--- config.mk ---
export PLATFORM = ihp-sg13g2
export DESIGN_NAME = bldc_commutator_flat
export DESIGN_NICKNAME = d
export VERILOG_FILES = /design/src/rtl/bldc_commutator_if.sv /design/src/rtl/bldc_commutator.sv /design/src/flat_wrapper.sv
export SDC_FILE = /design/constraint.sdc
export NUM_CORES = 1
export LEC_CHECK = 0
export BUFFER_PORTS_ARGS = -buffer_cell sg13g2_buf_2
export CORE_ASPECT_RATIO = 0.9
export CORE_MARGIN = 20
export CORE_UTILIZATION = 30
export CTS_CLUSTER_DIAMETER = 200
export CTS_CLUSTER_SIZE = 8
export DETAILED_ROUTE_END_ITERATION = 10
export PLACE_DENSITY_LB_ADDON = 0.12
export SYNTH_ARGS = -nofsm -noshare
export SYNTH_HDL_FRONTEND = slang
export SYNTH_SLANG_ARGS = --single-unit
--- constraint.sdc ---
create_clock -name clk -period 3.1 [get_ports clk]
set_input_delay 0.93 -clock clk [delete_from_list [all_inputs] [get_ports clk]]
set_output_delay 0.93 -clock clk [all_outputs]
set_load 0.02 [all_outputs]
--- src/rtl/bldc_commutator_if.sv ---
// Command/status bundle between the speed/ADC front-end (master) and the
// BLDC commutator (slave).
interface bldc_commutator_if #(
  parameter int unsigned PWM_W  = 8,
  parameter int unsigned STEP_W = 24
) ();
  logic              enable;
  logic              fwd;
  logic              mode;
  logic [2:0]        hall;
  logic [PWM_W-1:0]  duty;
  logic [STEP_W-1:0] step_period;
  logic              fault_clr;
  logic [5:0]        gate;
  logic [2:0]        sector;
  logic              fault;

  modport master (
    output enable, fwd, mode, hall, duty, step_period, fault_clr,
    input  gate, sector, fault
  );

  modport slave (
    input  enable, fwd, mode, hall, duty, step_period, fault_clr,
    output gate, sector, fault
  );
endinterface

--- src/rtl/bldc_commutator.sv ---
// 6-step BLDC commutator: hall-sensored or open-loop stepping, dead-time,
// high-side PWM, invalid-hall/stall fault. Optional hall glitch filter: HALL_FILTER_EN.
module bldc_commutator #(
  parameter int unsigned PWM_W    = 8,
  parameter int unsigned DEADTIME = 50,
  parameter int unsigned STEP_W   = 24,
  parameter int unsigned TIMEOUT  = 1000000,
  parameter int unsigned FILT_LEN = 4
) (
  input logic              clk,
  input logic              rst_n,
  bldc_commutator_if.slave bus
);
  typedef enum logic [1:0] {OFF, DEAD, DRIVE, FAULT} state_t;

  localparam int unsigned DT_W = $clog2(DEADTIME + 1);
  localparam int unsigned TO_W = $clog2(TIMEOUT + 1);
  localparam logic [STEP_W-1:0] STEP_MIN = STEP_W'(DEADTIME + 1);

  state_t            state;
  logic [5:0]        gate_q;
  logic [2:0]        sector_q;
  logic              fault_q;
  logic [DT_W-1:0]   dead_cnt;
  logic [TO_W-1:0]   stall_cnt;
  logic [2:0]        hall_s1, hall_s2, hall_q, hall_prev;
  logic              fwd_q, mode_q;
  logic [PWM_W-1:0]  pwm_cnt, duty_q;
  logic              pwm_on;
  logic [STEP_W-1:0] step_cnt, step_limit;
  logic [2:0]        ol_sector, hall_sector, target;
  logic              hall_valid, ol_run, stalled, sens_fault_dead, sens_fault_drive;

  function automatic logic [2:0] hall_to_sector(input logic [2:0] h);
    case (h)
      3'b001:  return 3'd1;
      3'b000:  return 3'd2;
      3'b100:  return 3'd3;
      3'b110:  return 3'd4;
      3'b111:  return 3'd5;
      3'b011:  return 3'd6;
      default: return 3'd0;
    endcase
  endfunction

  function automatic logic [5:0] sector_pattern(input logic [2:0] s);
    case (s)
      3'd1:    return 6'b100001;
      3'd2:    return 6'b100100;
      3'd3:    return 6'b000110;
      3'd4:    return 6'b010010;
      3'd5:    return 6'b011000;
      3'd6:    return 6'b001001;
      default: return 6'b000000;
    endcase
  endfunction

  always_ff @(posedge clk or negedge rst_n) begin
    if (!rst_n) begin
      hall_s1 <= '0;
      hall_s2 <= '0;
    end else begin
      hall_s1 <= bus.hall;
      hall_s2 <= hall_s1;
    end
  end

`ifdef HALL_FILTER_EN
  localparam int unsigned FC_W = (FILT_LEN > 2) ? $clog2(FILT_LEN - 1) : 1;
  logic [2:0]      hall_p, hall_f;
  logic [FC_W-1:0] filt_cnt;

  // hall_f follows hall_s2 only after FILT_LEN identical consecutive samples
  always_ff @(posedge clk or negedge rst_n) begin
    if (!rst_n) begin
      hall_p   <= '0;
      hall_f   <= '0;
      filt_cnt <= '0;
    end else begin
      hall_p <= hall_s2;
      if (hall_s2 != hall_p)
        filt_cnt <= '0;
      else if (filt_cnt == FC_W'(FILT_LEN - 2))
        hall_f <= hall_s2;
      else
        filt_cnt <= filt_cnt + 1'b1;
    end
  end
  assign hall_q = hall_f;
`else
  assign hall_q = hall_s2;
`endif

  always_ff @(posedge clk or negedge rst_n) begin
    if (!rst_n) begin
      pwm_cnt <= '0;
      duty_q  <= '0;
    end else begin
      pwm_cnt <= pwm_cnt + 1'b1;
      if (pwm_cnt == '1)
        duty_q <= bus.duty;
    end
  end
  assign pwm_on = (pwm_cnt < duty_q);

  always_comb begin
    hall_sector = hall_to_sector(hall_q);
    hall_valid  = (hall_sector != 3'd0);
    step_limit  = (bus.step_period < STEP_MIN) ? STEP_MIN : bus.step_period;
    ol_run      = bus.mode && ((state == DEAD) || (state == DRIVE) || ((state == OFF) && bus.enable));
    stalled     = (stall_cnt == TO_W'(TIMEOUT - 1)) && (hall_q == hall_prev);
    sens_fault_dead  = !bus.mode && !hall_valid;
    sens_fault_drive = !bus.mode && (!hall_valid || stalled);
    if (bus.mode)
      target = ol_sector;
    else if (!hall_valid)
      target = 3'd0;
    else if (bus.fwd)
      target = hall_sector;
    else
      target = (hall_sector > 3'd3) ? hall_sector - 3'd3 : hall_sector + 3'd3;
  end

  // Step timer also counts on the OFF->DEAD edge so every sector lasts exactly step_limit
  always_ff @(posedge clk or negedge rst_n) begin
    if (!rst_n) begin
      step_cnt  <= '0;
      ol_sector <= 3'd1;
    end else if (!ol_run) begin
      step_cnt  <= '0;
      ol_sector <= 3'd1;
    end else if (step_cnt >= step_limit - 1'b1) begin
      step_cnt <= '0;
      if (bus.fwd)
        ol_sector <= (ol_sector == 3'd6) ? 3'd1 : ol_sector + 3'd1;
      else
        ol_sector <= (ol_sector == 3'd1) ? 3'd6 : ol_sector - 3'd1;
    end else begin
      step_cnt <= step_cnt + 1'b1;
    end
  end

  always_ff @(posedge clk or negedge rst_n) begin
    if (!rst_n) begin
      state     <= OFF;
      gate_q    <= '0;
      sector_q  <= '0;
      fault_q   <= 1'b0;
      dead_cnt  <= '0;
      stall_cnt <= '0;
      hall_prev <= '0;
      fwd_q     <= 1'b0;
      mode_q    <= 1'b0;
    end else begin
      fwd_q     <= bus.fwd;
      mode_q    <= bus.mode;
      hall_prev <= hall_q;
      stall_cnt <= '0;
      case (state)
        OFF: begin
          gate_q   <= '0;
          sector_q <= '0;
          fault_q  <= 1'b0;
          if (bus.enable) begin
            state    <= DEAD;
            dead_cnt <= '0;
          end
        end
        DEAD: begin
          gate_q <= '0;
          if (sens_fault_dead) begin
            state    <= FAULT;
            fault_q  <= 1'b1;
            sector_q <= '0;
          end else if (!bus.enable) begin
            state    <= OFF;
            sector_q <= '0;
          end else if (dead_cnt == DT_W'(DEADTIME - 1)) begin
            state    <= DRIVE;
            sector_q <= target;
            gate_q   <= sector_pattern(target) & (pwm_on ? 6'b111111 : 6'b010101);
          end else begin
            dead_cnt <= dead_cnt + 1'b1;
          end
        end
        DRIVE: begin
          if (sens_fault_drive) begin
            state    <= FAULT;
            fault_q  <= 1'b1;
            gate_q   <= '0;
            sector_q <= '0;
          end else if (!bus.enable) begin
            state    <= OFF;
            gate_q   <= '0;
            sector_q <= '0;
          end else if ((target != sector_q) || (bus.fwd != fwd_q) || (bus.mode != mode_q)) begin
            state    <= DEAD;
            dead_cnt <= '0;
            gate_q   <= '0;
          end else begin
            gate_q <= sector_pattern(sector_q) & (pwm_on ? 6'b111111 : 6'b010101);
            if (!bus.mode && (hall_q == hall_prev))
              stall_cnt <= stall_cnt + 1'b1;
          end
        end
        FAULT: begin
          gate_q   <= '0;
          sector_q <= '0;
          fault_q  <= 1'b1;
          if (bus.fault_clr && !bus.enable) begin
            state   <= OFF;
            fault_q <= 1'b0;
          end
        end
        default: state <= OFF;
      endcase
    end
  end

  assign bus.gate   = gate_q;
  assign bus.sector = sector_q;
  assign bus.fault  = fault_q;
endmodule

--- src/flat_wrapper.sv ---
// flat-port wrapper written by rule: the top's interface ports become plain ports
module bldc_commutator_flat 
#(
  parameter int unsigned PWM_W    = 8,
  parameter int unsigned DEADTIME = 50,
  parameter int unsigned STEP_W   = 24,
  parameter int unsigned TIMEOUT  = 1000000,
  parameter int unsigned FILT_LEN = 4
)
  (clk, rst_n, bus_enable, bus_fwd, bus_mode, bus_hall, bus_duty, bus_step_period, bus_fault_clr, bus_gate, bus_sector, bus_fault);
  bldc_commutator_if #(.PWM_W(PWM_W), .STEP_W(STEP_W)) bus_i ();
  input logic clk;
  input logic rst_n;
  input wire logic [$bits(bus_i.enable)-1:0] bus_enable;
  input wire logic [$bits(bus_i.fwd)-1:0] bus_fwd;
  input wire logic [$bits(bus_i.mode)-1:0] bus_mode;
  input wire logic [$bits(bus_i.hall)-1:0] bus_hall;
  input wire logic [$bits(bus_i.duty)-1:0] bus_duty;
  input wire logic [$bits(bus_i.step_period)-1:0] bus_step_period;
  input wire logic [$bits(bus_i.fault_clr)-1:0] bus_fault_clr;
  output wire logic [$bits(bus_i.gate)-1:0] bus_gate;
  output wire logic [$bits(bus_i.sector)-1:0] bus_sector;
  output wire logic [$bits(bus_i.fault)-1:0] bus_fault;
  assign bus_i.enable = bus_enable;
  assign bus_i.fwd = bus_fwd;
  assign bus_i.mode = bus_mode;
  assign bus_i.hall = bus_hall;
  assign bus_i.duty = bus_duty;
  assign bus_i.step_period = bus_step_period;
  assign bus_i.fault_clr = bus_fault_clr;
  assign bus_gate = bus_i.gate;
  assign bus_sector = bus_i.sector;
  assign bus_fault = bus_i.fault;
  bldc_commutator #(.PWM_W(PWM_W), .DEADTIME(DEADTIME), .STEP_W(STEP_W), .TIMEOUT(TIMEOUT), .FILT_LEN(FILT_LEN)) u_core (.clk(clk), .rst_n(rst_n), .bus(bus_i));
endmodule
==> results by group, run 1 <==
Finish
  • Fill cells: ~2,400
  • Area of the multi-input gates: 5850 um^2
  • Layout cell share with drive strength beyond 1: 0.155
  • Final nets: 866
  • Ant. Diodes: 0
  • Non-Filler Instances: 827
  • Reg area: approximately 4500 um^2
  • Area delta synth->final: 9.20%
  • Design Area, Final: 12,300 um^2

GRT
  • Initial antenna violation count: 0
  • Number of global-route vias before repair: 5,414
  • Total gr overflow: 0
  • Total track usage: 0.0516
  • First-pass GRT wire length: 33.7 mm
  • Largest net degree at the start of global routing: 17

Place
  • Placed cell area: 11,500 um^2
  • Port Buffers: 50
  • Dpl hpwl: 16.4 mm
  • Placer Congestion: 0.481
  • Worst slack, placed: -66.7 ps
  • Dpl cells: 806

CTS
  • Root buffer cell: buf_8
  • Clock Latency Late Sink: 300 ps
  • Post-CTS sizing: 0
  • Clock Path Buffers: 2
  • Reg clk slew, reported paths: 30 ps
  • CTS tree: done
  • H-tree depth: 4
  • Cts-stage hold buffer count: 0
  • Inserted Clock Buffers: 17
  • Setup bufs post-CTS: 0
  • Clk sinks: between 90 and 100

Routing
  • Final WL: just over 20 mm
  • First drt pass iteration count: 4
  • Vias: 5,144
  • First DRT Iteration DRCs: 194
  • Routed length per instance: ~25 um
  • Antenna viol nets, final: 0
  • DRC: 0
  • Number of vias per cell: 6.22

Synthesis
  • Most numerous cell in the Yosys netlist: dfrbpq_1
  • Post-synth top cells: dfrbpq_1 (92), nor2_1 (68), nand2_1 (65), o21ai_1 (49), xnor2_1 (42)
  • Unique masters post-synth: 40
  • Sequential area share after synthesis: 0.400
  • Yosys top cell area share: 0.400
  • Post-Syn Area: 11,300 um^2
  • Synthesized instance count: approximately 740
  • Synth area leaders: dfrbpq_1 (40%), xnor2_1 (5.4%), nor2_1 (4.4%)
  • Syn_nets: 784
  • Warnings from Yosys: 1
  • Avg Cell Area, Syn: 15.2 um^2
  • Synthesized flop and latch total: between 90 and 100
  • Largest area contributor in the netlist: dfrbpq_1
  • Ys flop type: dfrbpq_1

Worst setup path
  • Crit Path Max Fanout: 7
  • Max incr delay on CP: 290 ps
  • Crit end category: register
  • R2R setup slack: 800 ps
  • Arrival time at the worst endpoint: roughly 3000 ps
  • Crit-path slowest cell: nor4_1
  • Buf/Inv on CP: 3
  • Worst setup path class: input pin to register
  • Critical path's top delay family: simple AND/OR/NAND/NOR gates
  • Critical Path Source Type: input pin
  • Req. time, crit path: around 3300 ps
  • R2R cell count: 12
  • RR Startpoint: u_core.step_cnt[0]$_DFF_PN0_
  • RR Endpoint: u_core.step_cnt[23]$_DFF_PN0_
  • Cell Chain, Critical Path: buf_2 -> nor4_2 -> nand2_1 -> buf_1 -> nor4_1 -> a21oi_1 -> o21ai_1 -> and4_1 -> nand3b_1 -> nand4_1 -> a21oi_2 -> buf_1 -> nor4_1 -> nor3_2 -> a21oi_1

Timing
  • RSZ-0062 raised after global routing: false
  • FMAX: 0.348 GHz
  • Slew Viols, Final: 0
  • Max-fanout violation count: 1
  • Fin crit period: 2870 ps
  • Setup ws final: 229 ps
  • Setup violations, final: 0
  • Worst clock skew: 6.89 ps
  • Post-route clock period utilization: 0.926
  • Slew margin rel.: 0.869
  • Hold Fails Final Rpt: 0
  • Worst-Margin Slew: 330 ps

Status
  • Status: finished with violations
  • Failing checks: max-fanout violations

Floorplan
  • Tapcell Cnt: 0
  • Full die area: 54,600 um^2
  • Core ar.: approximately 36,000 um^2
  • FP Rows: 47
  • Die Width: 244 um
  • IO Pins: 51
  • Initial core utilization: 0.311
  • Vert. Die Dim: approximately 220 um

Power
  • Lkg Pwr: 1550 nW
  • Pwr dens: 259 nW/um^2
  • VDD IR max: 7370 uV

Min path
  • Hold Startpoint: u_core.hall_s1[2]$_DFF_PN0_
  • Class of the worst hold path: register to register
  • Hold EP: u_core.hall_q[2]$_DFF_PN0_
  • Hold depth: 0

Flow run
  • Maximum Capacitance Violations: 0
==> metal layers <==
layer | routed length (um) | global-route usage
Metal3 | 9960 | 0.0911
Metal5 | 0 | 0
Metal4 | 241 | 0
Metal2 | 10400 | 0.118
==> worst reg2reg max path: cells and delay by family (launching register included) <==
family,cells,stage delay (ps)
DFF,1,260
xor gates and xnor gates,1,90
and+or+nand+nor,11,1820
==> through the flow <==
stage	util	setup TNS [ps]	hold WS, ps	power (W)
2_1_floorplan	-	0	184	0.00195
3_3_place_gp	0.318	-18.3	186	0.00205
3_5_place_dp	0.318	-81.6	186	0.00205
4_1_cts	0.339	0	195	0.00321
5_1_grt	0.339	0	201	0.00330
6_report	0.339	0	193	0.00319
==> state kept, by name, indices dropped and copies added (netlist names), 6 cells and up <==
signal	cells
u_core.pwm_cnt	8
u_core.duty_q	8
u_core.stall_cnt	20
u_core.bus.gate	6
u_core.step_cnt	24
u_core.dead_cnt	6
==> worst max-delay path by stage <==
stage                                   start                               to  cells after the start
after floorplan           bus_step_period[15]  u_core.ol_sector[2]$_DFFE_PN0P_                     15
after global placement     bus_step_period[2]  u_core.ol_sector[2]$_DFFE_PN0P_                     15
after detailed placement   bus_step_period[2]  u_core.ol_sector[2]$_DFFE_PN0P_                     15
after CTS                  bus_step_period[2]  u_core.ol_sector[2]$_DFFE_PN0P_                     15
after global routing       bus_step_period[2]  u_core.ol_sector[2]$_DFFE_PN0P_                     15
final                      bus_step_period[2]  u_core.ol_sector[2]$_DFFE_PN0P_                     15
==> power breakdown <==
group / switching, W / total (W) / internal (W)
clock: 0.000371 / 0.00115 / 0.000776
combinational: 0.000201 / 0.000339 / 0.000138
sequential: 0.0000369 / 0.00170 / 0.00166
total: 0.000609 / 0.00319 / 0.00257
==> layout by cell type (no fill, tap or decap), types with 3 or more instances in the layout <==
cell type	Yosys	routed
nand4_1	13	13
nand3_1	32	32
buf_1	28	54
or2_1	18	18
nor4_2	11	11
and3_1	7	7
a21oi_1	36	36
o21ai_1	49	49
nand2_1	65	65
inv_1	40	44
nand3b_1	5	5
and4_1	3	3
a21oi_2	4	4
nor2_1	68	68
dfrbpq_1	92	92
nand2b_1	25	25
nor4_1	12	12
nor2b_1	21	21
or4_1	5	5
a221oi_1	12	12
buf_16	3	16
nor2_2	23	23
nor3_2	4	4
nor3_1	20	20
a22oi_1	11	11
a21o_1	4	4
or3_1	5	5
and2_1	18	18
xor2_1	23	23
xnor2_1	42	42
buf_2	3	59
mux2_1	15	15
==> final cells by class <==
class | count | area share
Multi-Input combinational cell | 559 | 0.476
Inverter | 41 | 0.0183
Clock buffer | 17 | 0.0610
Sequential cell | 92 | 0.367
Timing Repair Buffer | 114 | 0.0766
Clock inverter | 4 | 0.00177
==> cell families (layout without fill, tap and decap cells) <==
group / Yosys count / in the layout / synth area share
compound gates: 116 / 116 / 0.104
simple gates: 361 / 361 / 0.304
buf+inv: 92 / 176 / 0.0801
flops: 92 / 92 / 0.400
xor+xnor: 65 / 65 / 0.0838
mux: 17 / 17 / 0.0277
Note: power is estimated with default switching activity, not from simulation.
==> run 2: changes to the inputs <==
--- a/config.mk
+++ b/config.mk
@@ -6,13 +6,13 @@
 export NUM_CORES = 1
 export LEC_CHECK = 0
 export BUFFER_PORTS_ARGS = -buffer_cell sg13g2_buf_2
+export CAP_MARGIN = 20
 export CORE_ASPECT_RATIO = 0.9
 export CORE_MARGIN = 20
 export CORE_UTILIZATION = 30
 export CTS_CLUSTER_DIAMETER = 200
 export CTS_CLUSTER_SIZE = 8
 export DETAILED_ROUTE_END_ITERATION = 10
-export PLACE_DENSITY_LB_ADDON = 0.12
 export SYNTH_ARGS = -nofsm -noshare
 export SYNTH_HDL_FRONTEND = slang
 export SYNTH_SLANG_ARGS = --single-unit
==> results by group, run 2 (synthesis gave the netlist of run 1 again) <==
Place
  • Dpl cells: about 800
  • Dpl hpwl: approximately 15 mm
  • Port Buffers: 50
  • Placer Congestion: slightly below 0.5

Routing
  • Number of vias per cell: slightly above 6
  • Routed length per instance: 23.0 um
  • DRC: 0
  • Antenna viol nets, final: 0
  • Vias: 5,089
  • Final WL: 18.9 mm
  • WL Metal2: 9.72 mm
  • First drt pass iteration count: 4
  • Metal3 wire length: between 8 and 9 mm
  • Routed Metal4 length: between 300 and 400 um
  • First DRT Iteration DRCs: 238

CTS
  • Cts-stage hold buffer count: 0
  • Clock Path Buffers: 2
  • Post-CTS sizing: 0
  • Clk sinks: 92
  • H-tree depth: 4
  • Setup bufs post-CTS: 0
  • Reg clk slew, reported paths: approximately 30 ps
  • Root buffer cell: buf_8
  • CTS tree: done
  • Clock Latency Late Sink: around 300 ps
  • Inserted Clock Buffers: 17

Power
  • Pwr dens: 258 nW/um^2
  • Lkg Pwr: 1550 nW
  • VDD IR max: 9340 uV

Finish
  • Area delta synth->final: 8.61%
  • Ant. Diodes: 0
  • Largest register FFs: 24
  • Most common cell after layout, fill and taps aside: dfrbpq_1
  • Most frequent cells in the layout: dfrbpq_1 (92), nor2_1 (68), nand2_1 (65), buf_2 (58), o21ai_1 (49)
  • Non-Filler Instances: 819
  • Final nets: 858
  • Biggest regs: u_core.step_cnt (24), u_core.stall_cnt (20)
  • Top reg by flops: u_core.step_cnt
  • Layout cell share with drive strength beyond 1: 0.154

Worst setup path
  • Crit end category: register
  • RR Startpoint: u_core.step_cnt[0]$_DFF_PN0_
  • Critical Path Source Type: input pin
  • Worst setup path class: input pin to register
  • Req. time, crit path: 3260 ps
  • Crit Path Max Fanout: 7
  • Arrival time at the worst endpoint: 2990 ps
  • CP startpoint: bus_step_period[2]

Min path
  • Class of the worst hold path: register to register
  • Hold Startpoint: u_core.hall_s1[2]$_DFF_PN0_

Timing
  • FMAX: 0.353 GHz
  • Fin crit period: 2830 ps
  • Setup violations, final: 0
  • Hold slack: 193 ps
  • Slew Viols, Final: 0
  • Max-fanout violation count: 1
  • Slew margin rel.: 0.872
  • Worst-Margin Slew: 321 ps
  • Post-route clock period utilization: 0.914
  • Worst clock skew: just under 7 ps
  • Hold Fails Final Rpt: 0
  • RSZ-0062 raised after global routing: false
  • Setup TNS: 0 ps

Status
  • Failing checks: max-fanout violations
  • Status: finished with violations

GRT
  • Number of global-route vias before repair: 5,269
  • Largest net degree at the start of global routing: 17
  • Total track usage: 0.0465
  • First-pass GRT wire length: 30.8 mm
  • Total gr overflow: 0
  • Initial antenna violation count: 0

Floorplan
  • Initial core utilization: 0.311
  • Core ar.: 36,200 um^2
  • Full die area: 54,600 um^2
  • Die Width: 244 um
  • FP Rows: 47
  • Tapcell Cnt: 0
  • Vert. Die Dim: between 200 and 250 um
  • IO Pins: 51

Flow run
  • Maximum Capacitance Violations: 0
run 2: layer usage:
metal   GRT usage  vias to the layer above  share of wire
Metal5          0                        -              0
Metal4   0.000470                        0          0.018
Metal3     0.0806                       74           0.47
Metal2      0.107                     2289           0.52
Metal1          -                     2726              -
run 2: layout make-up:
class	count	area, um^2
Inverter	41	225
Multi-Input combinational cell	559	5850
Timing Repair Buffer	106	875
Fill cell	2380	24000
Clock inverter	4	21.8
Clock buffer	17	749
Sequential cell	92	4510
run 2: report_power, final:
group	total (W)	internal (W)	switching, W
clock	0.00114	0.000775	0.000358
sequential	0.00170	0.00166	0.0000371
combinational	0.000326	0.000135	0.000191
total	0.00316	0.00257	0.000586
run 2: through the flow:
step	util	total power, W	area (um^2)	worst slack [ps]
2_1_floorplan	-	0.00195	11300	306
6_report	0.337	0.00316	12200	268
5_1_grt	0.337	0.00327	12200	110
3_5_place_dp	0.316	0.00204	11500	33.8
4_1_cts	0.337	0.00319	12200	342
3_3_place_gp	0.316	0.00203	11500	26.6
run 2: path summary, 6_finish.rpt:
| path | end | slack, ps | cells past startpoint |
|---|---|---|---|
| max in group asynchronous | u_core.step_cnt[9]$_DFF_PN0_ | 1510 | 4 |
| max | u_core.ol_sector[2]$_DFFE_PN0P_ | 270 | 15 |
| min in group asynchronous | u_core.bus.fault$_DFFE_PN0P_ | 860 | 1 |
| min | u_core.hall_q[2]$_DFF_PN0_ | 190 | 0 |
| min reg2reg | u_core.hall_q[2]$_DFF_PN0_ | 190 | 0 |
| max reg2reg | u_core.step_cnt[23]$_DFF_PN0_ | 840 | 12 |
run 2: critical path, stage by stage:
cell	delay [ps]
buf_2	90
nor4_2	170
nand2_1	160
buf_1	190
nor4_1	280
a21oi_1	120
o21ai_1	110
and4_1	190
nand3b_1	90
nand4_1	100
a21oi_2	120
buf_1	140
nor4_1	170
nor3_2	60
a21oi_1	80
==> run 3: changes to the inputs <==
--- a/config.mk
+++ b/config.mk
@@ -9,10 +9,11 @@
 export CAP_MARGIN = 20
 export CORE_ASPECT_RATIO = 0.9
 export CORE_MARGIN = 20
-export CORE_UTILIZATION = 30
+export CORE_UTILIZATION = 60
 export CTS_CLUSTER_DIAMETER = 200
 export CTS_CLUSTER_SIZE = 8
 export DETAILED_ROUTE_END_ITERATION = 10
+export PLACE_DENSITY = 0.81
 export SYNTH_ARGS = -nofsm -noshare
 export SYNTH_HDL_FRONTEND = slang
 export SYNTH_SLANG_ARGS = --single-unit
==> results by group, run 3 (synthesis gave the netlist of run 1 again) <==
Worst setup path
  • R2R setup slack: 790 ps
  • Crit Path Max Fanout: 7
  • RR Endpoint: u_core.step_cnt[23]$_DFF_PN0_
  • R2R cell count: 12
  • Max incr delay on CP: 220 ps
  • Req. time, crit path: about 3300 ps
  • Critical path's top delay family: simple AND/OR/NAND/NOR gates
  • Worst setup path class: input pin to register
  • Most frequent CP cell: nor4_2
  • Crit end category: register
  • CP startpoint: bus_step_period[18]
  • Arrival time at the worst endpoint: 3080 ps
  • Critical Path Source Type: input pin
  • RR Startpoint: u_core.step_cnt[0]$_DFF_PN0_
  • Cell Chain, Critical Path: buf_2 -> nor4_2 -> nand3_1 -> buf_1 -> nor3_2 -> nor4_1 -> nor4_2 -> nand4_1 -> or2_1 -> nor4_2 -> a21oi_2 -> buf_1 -> nor4_1 -> nor3_2 -> a21oi_1
  • Buf/Inv on CP: 3
  • Crit-path slowest cell: nor3_2

Routing
  • Antenna viol nets, final: 0
  • DRC: 0
  • Final WL: roughly 20 mm
  • Routed Metal4 length: 957 um
  • Metal3 wire length: 8.49 mm
  • Number of vias per cell: 6.50
  • First drt pass iteration count: 5
  • First DRT Iteration DRCs: about 270
  • Vias: 5,389
  • Routed length per instance: ~24 um
  • WL Metal2: 10.8 mm

Place
  • Placer Congestion: roughly 0.52
  • Port Buffers: 50
  • Dpl hpwl: between 15 and 20 mm
  • Worst slack, placed: -78.3 ps

Finish
  • Area delta synth->final: 9.48%
  • Ant. Diodes: 0
  • Largest register FFs: 24
  • Fill cells: 820
  • Final nets: a little under 900
  • Most frequent cells in the layout: dfrbpq_1 (92), nor2_1 (68), nand2_1 (65), buf_1 (58), buf_2 (55)
  • Top reg by flops: u_core.step_cnt
  • Biggest regs: u_core.step_cnt (24), u_core.stall_cnt (20)
  • Layout cell share with drive strength beyond 1: 0.152
  • Final core utilization: 0.686
  • Most common cell after layout, fill and taps aside: dfrbpq_1

Floorplan
  • Full die area: 31,300 um^2
  • FP Rows: 33
  • Initial core utilization: 0.627
  • Tapcell Cnt: 0
  • IO Pins: 51
  • Core ar.: 18,000 um^2
  • Die Width: 184 um
  • Vert. Die Dim: 170 um

Power
  • Lkg Pwr: 431 nW
  • Overall power: 0.00317 W
  • VDD IR max: 4570 uV
  • Pwr dens: 257 nW/um^2

GRT
  • First-pass GRT wire length: about 33 mm
  • Number of global-route vias before repair: 5,405
  • Initial antenna violation count: 0
  • Total track usage: 0.0890
  • Largest net degree at the start of global routing: 17
  • Total gr overflow: 0

CTS
  • Root buffer cell: buf_8
  • CTS tree: done
  • Clk sinks: 92
  • Cts-stage hold buffer count: 0
  • H-tree depth: 4
  • Reg clk slew, reported paths: 30 ps
  • Clock Path Buffers: 2
  • Clock Latency Late Sink: between 200 and 300 ps
  • Post-CTS sizing: 0
  • Setup bufs post-CTS: 0
  • Inserted Clock Buffers: 17

Min path
  • Hold Startpoint: u_core.hall_s1[0]$_DFF_PN0_
  • Hold EP: u_core.hall_q[0]$_DFF_PN0_
  • Class of the worst hold path: register to register
  • Hold depth: 0

Timing
  • Setup ws final: 181 ps
  • RSZ-0062 raised after global routing: false
  • Hold slack: 194 ps
  • Post-route clock period utilization: 0.942
  • Setup violations, final: 0
  • Fin crit period: 2920 ps
  • Worst clock skew: 6.88 ps
  • Slew margin rel.: 0.870
  • Worst-Margin Slew: between 300 and 400 ps
  • FMAX: between 0.3 and 0.4 GHz
  • Slew Viols, Final: 0
  • Max-fanout violation count: 1
  • Hold Fails Final Rpt: 0

Flow run
  • Maximum Capacitance Violations: 0

Status
  • Status: finished with violations
  • Failing checks: max-fanout violations
[run 3: cell count changes in the layout (fill, tap and decap cells not counted)]
cell / previous run / this run
buf_8: 1 / 2
buf_2: 58 / 55
buf_1: 48 / 58
buf_4: 0 / 2
[run 3: worst max path at each step]
| stage | end | slack (ps) | depth (start not counted) |
|---|---|---|---|
| final | u_core.ol_sector[2]$_DFFE_PN0P_ | 180 | 15 |
| after global routing | u_core.ol_sector[2]$_DFFE_PN0P_ | 20 | 15 |
| after CTS | u_core.ol_sector[2]$_DFFE_PN0P_ | 230 | 15 |
| after detailed placement | u_core.ol_sector[2]$_DFFE_PN0P_ | -80 | 15 |
| after global placement | u_core.ol_sector[2]$_DFFE_PN0P_ | 30 | 15 |
| after floorplan | u_core.ol_sector[2]$_DFFE_PN0P_ | 310 | 15 |
[run 3: power breakdown]
part / switching [W] / internal [W] / total (W)
clock network: 0.000359 / 0.000775 / 0.00113
logic: 0.000202 / 0.000138 / 0.000341
registers: 0.0000330 / 0.00166 / 0.00169
[run 3: metal layers]
metal | track usage | up-vias | share of wire
Metal1 | - | 2755 | -
Metal2 | 0.235 | 2451 | 0.53
Metal3 | 0.131 | 183 | 0.42
Metal4 | 0.00247 | 0 | 0.047
Metal5 | 0 | - | 0
[run 3: final cells by class]
class | instances | area, um^2 | share of cell area
Clock buffer | 17 | 749 | 0.0608
Clock inverter | 4 | 21.8 | 0.00177
Inverter | 41 | 225 | 0.0183
Multi-Input combinational cell | 559 | 5850 | 0.475
Sequential cell | 92 | 4510 | 0.366
Timing Repair Buffer | 116 | 973 | 0.0789
[run 3: metrics by stage]
step | std cells | area (um^2) | TNS [ps]
floorplan | 743 | 11300 | 0
global placement | 808 | 11600 | 0
detailed placement | 808 | 11600 | -90.4
CTS | 829 | 12300 | 0
global route | 829 | 12300 | 0
finish | 829 | 12300 | 0
